[config.mk]
export PLATFORM = asap7
export DESIGN_NAME = wb_arbiter2
export DESIGN_NICKNAME = d
export VERILOG_FILES = /design/src/rtl/wb_arbiter2.sv
export SDC_FILE = /design/constraint.sdc
export NUM_CORES = 1
export LEC_CHECK = 0
export BUFFER_PORTS_ARGS = -buffer_cell BUFx3_ASAP7_75t_R
export CORE_UTILIZATION = 34
export CORNER = TC
export CTS_CLUSTER_SIZE = 25
export DETAILED_ROUTE_END_ITERATION = 7
export PLACE_DENSITY_LB_ADDON = 0.3
export SYNTH_ARGS = -nofsm -noshare
export SYNTH_HDL_FRONTEND = slang
export SYNTH_SLANG_ARGS = --single-unit
[constraint.sdc]
# times in ps, capacitances in fF
create_clock -name i_clk -period 520 [get_ports i_clk]
set_input_delay 104 -clock i_clk [delete_from_list [all_inputs] [get_ports i_clk]]
set_output_delay 104 -clock i_clk [all_outputs]
set_load 0.5 [all_outputs]
[src/rtl/wb_arbiter2.sv]
// Two-master Wishbone pipelined arbiter: round-robin on ties, registered grant,
// zero-latency request passthrough from the owning master to the shared bus.
module wb_arbiter2 #(
    parameter int AW               = 5,
    parameter int DW               = 32,
    parameter bit OPT_ZERO_ON_IDLE = 1'b0
) (
    input  logic              i_clk,
    input  logic              i_reset,
    input  logic              i_a_cyc,
    input  logic              i_a_stb,
    input  logic              i_a_we,
    input  logic [AW-1:0]     i_a_addr,
    input  logic [DW-1:0]     i_a_data,
    input  logic [DW/8-1:0]   i_a_sel,
    output logic              o_a_stall,
    output logic              o_a_ack,
    output logic              o_a_err,
    output logic [DW-1:0]     o_a_data,
    input  logic              i_b_cyc,
    input  logic              i_b_stb,
    input  logic              i_b_we,
    input  logic [AW-1:0]     i_b_addr,
    input  logic [DW-1:0]     i_b_data,
    input  logic [DW/8-1:0]   i_b_sel,
    output logic              o_b_stall,
    output logic              o_b_ack,
    output logic              o_b_err,
    output logic [DW-1:0]     o_b_data,
    output logic              o_wb_cyc,
    output logic              o_wb_stb,
    output logic              o_wb_we,
    output logic [AW-1:0]     o_wb_addr,
    output logic [DW-1:0]     o_wb_data,
    output logic [DW/8-1:0]   o_wb_sel,
    input  logic              i_wb_stall,
    input  logic              i_wb_ack,
    input  logic              i_wb_err,
    input  logic [DW-1:0]     i_wb_data
);

    typedef enum logic [1:0] {
        IDLE  = 2'd0,
        OWN_A = 2'd1,
        OWN_B = 2'd2
    } grant_e;

    grant_e grant_q;
    logic   last_b_q;
    logic   own_a, own_b, idle, pass_b;

    // Ownership is released only by the owner dropping cyc or a bus error;
    // there is never a direct hand-over, so every switch passes through IDLE.
    always_ff @(posedge i_clk) begin
        if (i_reset) begin
            grant_q  <= IDLE;
            last_b_q <= 1'b1;
        end else begin
            case (grant_q)
                IDLE: begin
                    if (i_a_cyc && (!i_b_cyc || last_b_q)) begin
                        grant_q  <= OWN_A;
                        last_b_q <= 1'b0;
                    end else if (i_b_cyc) begin
                        grant_q  <= OWN_B;
                        last_b_q <= 1'b1;
                    end
                end
                OWN_A:   if (!i_a_cyc || i_wb_err) grant_q <= IDLE;
                OWN_B:   if (!i_b_cyc || i_wb_err) grant_q <= IDLE;
                default: grant_q <= IDLE;
            endcase
        end
    end

    assign own_a  = (grant_q == OWN_A);
    assign own_b  = (grant_q == OWN_B);
    assign idle   = !own_a && !own_b;
    assign pass_b = own_b || (idle && last_b_q);

    always_comb begin
        o_wb_cyc = 1'b0;
        o_wb_stb = 1'b0;
        o_wb_we  = 1'b0;
        if (own_a) begin
            o_wb_cyc = i_a_cyc;
            o_wb_stb = i_a_stb;
            o_wb_we  = i_a_we;
        end else if (own_b) begin
            o_wb_cyc = i_b_cyc;
            o_wb_stb = i_b_stb;
            o_wb_we  = i_b_we;
        end
    end

    // Without zeroing, the idle bus keeps showing the most recent owner's request.
    always_comb begin
        if (idle && OPT_ZERO_ON_IDLE) begin
            o_wb_addr = '0;
            o_wb_data = '0;
            o_wb_sel  = '0;
        end else if (pass_b) begin
            o_wb_addr = i_b_addr;
            o_wb_data = i_b_data;
            o_wb_sel  = i_b_sel;
        end else begin
            o_wb_addr = i_a_addr;
            o_wb_data = i_a_data;
            o_wb_sel  = i_a_sel;
        end
    end

    assign o_a_stall = own_a ? i_wb_stall : 1'b1;
    assign o_a_ack   = own_a && i_wb_ack && i_a_cyc;
    assign o_a_err   = own_a && i_wb_err && i_a_cyc;
    assign o_b_stall = own_b ? i_wb_stall : 1'b1;
    assign o_b_ack   = own_b && i_wb_ack && i_b_cyc;
    assign o_b_err   = own_b && i_wb_err && i_b_cyc;
    assign o_a_data  = i_wb_data;
    assign o_b_data  = i_wb_data;

endmodule

Word level (Yosys, flattened, before mapping)
Index checks and enable logic that the tools add are counted.

Equal/unequal tests: 5. Muxes and demuxes: 18. Reduce and logical (&&, ||, !) cells: 23.

Operator list (number): 2-to-1 mux 32 bit (1); logical AND 1 bit (11); 2-to-1 mux 1 bit (10); 2-to-1 mux 2 bit (4); one-hot mux 2 bit (3 select lines) (1); 2-to-1 mux 5 bit (1); logical NOT 1 bit (4); logical OR 1 bit (4); 2-to-1 mux 4 bit (1); inequality test 2 x 1 -> 1 bit (second input constant) (2); inequality test 3 bit (second input constant) (1); AND reduction 3 bit (1); == test 2 x 1 -> 1 bit (second input constant) (1); == test 2 bit (second input constant) (1); logical NOT 2 bit (1); AND reduction 2 bit (1); nonzero test 2 bit (1).

Bits in registers: 3. Input bits: 125. Output and inout port bits: 114. Word-level logic and storage cells: 48.

Depth between registers and ports, before layout
Depth in word-level cells: 6. Gate-level depth with buffers: 4. Gate-level depth less buffers: 3.

Least setup slack after synthesis
No wires, ideal clock.

Path kind: flip-flop to output port. From: register grant_q[1]. To: output port o_wb_addr[0]. Data arrival time: 174.8 ps. Required time: 416.0 ps. Path slack: 241.2 ps. Cell stages (with the launch flop): 5. Path buffers: 1. Path through: DFFHQNx1 -> INVx3 -> AO21x2 -> BUFx6f -> AO22x2.

Cells in the longest elaborated chain, start to end: 6. Elaborated cells on any way between the ends: 8.

RTL lines: start: declaration (RTL line 48) `grant_e grant_q;`; start signal: assignment (RTL line 56) `grant_q <= IDLE;`; start signal: assignment (RTL line 62) `grant_q <= OWN_A;`; start signal: assignment (RTL line 65) `grant_q <= OWN_B;`; == test 2 x 1 -> 1 bit / == test 2 bit (equally long branches) (RTL line 76, 77); logical NOT 1 bit (RTL line 78) `assign idle = !own_a && !own_b;`; logical AND 1 bit (RTL line 78); logical AND 1 bit (RTL line 79) `assign pass_b = own_b || (idle && last_b_q);`; logical OR 1 bit (*) (RTL line 79); 2-to-1 mux 5 bit (*) (RTL line 102) `end else if (pass_b) begin`; end: declaration (RTL line 33) `output logic [AW-1:0] o_wb_addr,`.

Every way passes the cells marked *; elsewhere a longest branch is shown, timed or not.

Worst setup path after layout
From: register grant_q[0]. To: output port o_wb_data[28].

Cells in the longest elaborated chain, start to end: 6. Elaborated cells on any way between the ends: 8.

RTL lines: == test 2 x 1 -> 1 bit / == test 2 bit (equally long branches) (RTL line 76, 77); logical NOT 1 bit (RTL line 78); logical AND 1 bit (RTL line 78); logical AND 1 bit (RTL line 79); logical OR 1 bit (*) (RTL line 79); 2-to-1 mux 32 bit (*) (RTL line 102); end: declaration (RTL line 34) `output logic [DW-1:0] o_wb_data,`.

Marks and branches as above.

==> reports/metrics.cfg <==
[worst_setup_path]
r2r_cells = 4
startpoint = grant_q[0]
cp.arrival_ps = 315
max_stage_delay_ps = 84
critical_path_required_ps = 416
crit_type = flop to output port
cp_cell_sequence = INVx2 > MAJx2 > AO22x2 > BUFx3
startpoint_type = flop
cp_max_fo = 41
crit_slowest_cell = DFFHQNx1
rr_startpoint = last_b_q
critPathCaptureType = output port

[grt]
first_global_vias = 2007
grt.total_usage_pct = 7.74
grt_pass1_wl_um = 922
grt_max_degree = 43
grt_remaining_overflow = 0

[placed_design]
post-dp-hpwl_um = 496
place_ws_ps = 150
place_congestion = 0.516
port_buffers = 142

[routing]
drtIter0Drc = 68
wl_per_cell_um = 1.97
drtPass1Iterations = 2
vias_per_cell = 6.55
drtAntennaViolNets = 0
routed_wl_um = 618
vias = 2051
drcViolationCount = 0

[clocking]
cts_hold_buf = 0
post_cts_resized = 0
postCtsSetupRepairBufs = 0
clk_latency_ps = 34
clock-sinks = 3
clockBufferDepth = 2
cts.htree.levels = 1
cts-buffers-inserted = 3
cts_tree = done
cts-root-buf = BUFx2
clkTransAtPathRegs_ps = 9

[finish]
final_nets = 385
n_fill_cell = 313
seq_area_um2 = 0.875
area_growth_pct = 41.4
multi_input_area_um2 = 12.4
final_common_cell = BUFx3
final_cell_mix = BUFx3, OA21x2, AO22x2, AND2x2, BUFx2
diodes = 0
finish.utilization_pct = 50.7
drive_gt1_share_pct = 92.7

[job]
cap_violations = 0

[synth]
ys_seq_area_share_pct = 4.42
syn_avg_cell_area_um2 = 0.103
synth_comb_area_leader = compound AO/OA/AOI/OAI gates
yosysUniqueCellTypes = 20
netlist_area_um2 = 19.8
synth_fp_nets = 317
synthCells = 192
synth_fa_ha_area_share_pct = 0.664
ys_ff_latch = 3
yosys_warnings = 1
synth-compound-area-share_pct = 56.4
synth-simple-area-share_pct = 5.75
synth_xor_area_share_pct = 0

[outcome]
status = complete, no violations

[sta]
worst_pin_slew_ps = 155
maxSlewHeadroom_pct = 51.6
rsz0062_at_grt = false
period_needed_ps = 419
setup_viol = 0
setup_tns_ps = 0
report.final.slew_viol_count = 0
hold_ws_ps = 83.3
fin_crit_sh_pct = 80.5
hold_viol_final = 0
finClkSkew_ps = 1.10
fin_ws_ps = 101
max_freq_mhz = 2390

[floorplanning]
boundaryPins = 239
die_area_um2 = 92.6
die_x_um = 9.63
die_h_um = 9.63
rows = 27
fp.coreArea_um2 = 55.1
initial_core_util_pct = 35.9

[hold_path]
hold_path.class = input port to flop
min_from = i_reset
hold_depth = 2

[pwr]
max-vdd-ir-drop_mv = 0.699
powerDensity_nw_per_um2 = 3530
power.static_leakage_nw = 26.1
p_total_w = 0.0000986

-- Yosys cell counts --
cell	instances	share of area, %
AND2x2	5	2.2
AO221x1	1	0.74
OA21x2	41	21
BUFx2	75	28
AO22x2	40	29
NAND2x1	1	0.44
AO21x2	1	0.52
AND3x1	2	0.88
BUFx3	1	0.44
INVx2	2	0.59
MAJx2	1	0.66
OR3x1	3	1.3
BUFx6f	5	3.7
OA211x2	1	0.59
INVx3	1	0.37
AOI21x1	1	0.59
NOR2x1	2	0.88
DFFHQNx1	3	4.4
AO21x1	3	1.3
AO22x1	3	2.0
-- flip-flops by register name, indices dropped and copies added, names as in the netlist --
register  count
grant_q       2
last_b_q      1
-- area by class of cell --
cell class	count	area share (%)
repair buffers	144	45.1
multi-input cells	105	44.4
well taps	54	5.63
flip-flops and latches	3	3.13
clock buffers	4	1.04
inverters	3	0.678
-- routing by layer --
layer  part of all wire, %  wire length (µm)  up-vias  GRT usage [%]
M6                    0.97                 6        0           1.03
M4                      19               119      159           5.12
M5                      14                87       29           6.01
M7                       0                 0        -              0
M1                       -                 -      768              -
M2                      28               170      916           13.8
M3                      38               233      179           13.2
-- critical path: cells and delay by family, from the launching register on --
| family | cells | cell delay [ps] |
|---|---|---|
| AOI/OAI and AO/OA | 1 | 50 |
| adders and majority gates | 1 | 80 |
| buffers and inverters | 2 | 47 |
| DFF | 1 | 84 |
-- power breakdown --
part	switching, W	leakage, nW	internal [W]
clock network	0.00000353	0.273	0.00000765
logic	0.0000263	25.2	0.0000523
registers	0.00000123	0.672	0.00000761
-- metrics by stage --
step / std cells / instance area (µm²)
2_1_floorplan: 192 / 19.8
3_3_place_gp: 309 / 27.7
3_5_place_dp: 309 / 27.7
4_1_cts: 313 / 27.9
5_1_grt: 313 / 27.9
6_report: 313 / 27.9
-- logic make-up after synthesis --
| logic type | Yosys count |
|---|---|
| compound gates | 91 |
| buf+inv | 84 |
| simple gates | 13 |
| flops | 3 |
| fa+ha+maj | 1 |
-- worst paths after layout --
check	endpoint	slack, ps
hold / removal	grant_q[0]	83
setup reg to reg	last_b_q	325
hold reg to reg	grant_q[1]	89
setup / recovery	o_wb_data[28]	101
(Power assumes the default switching activity.)
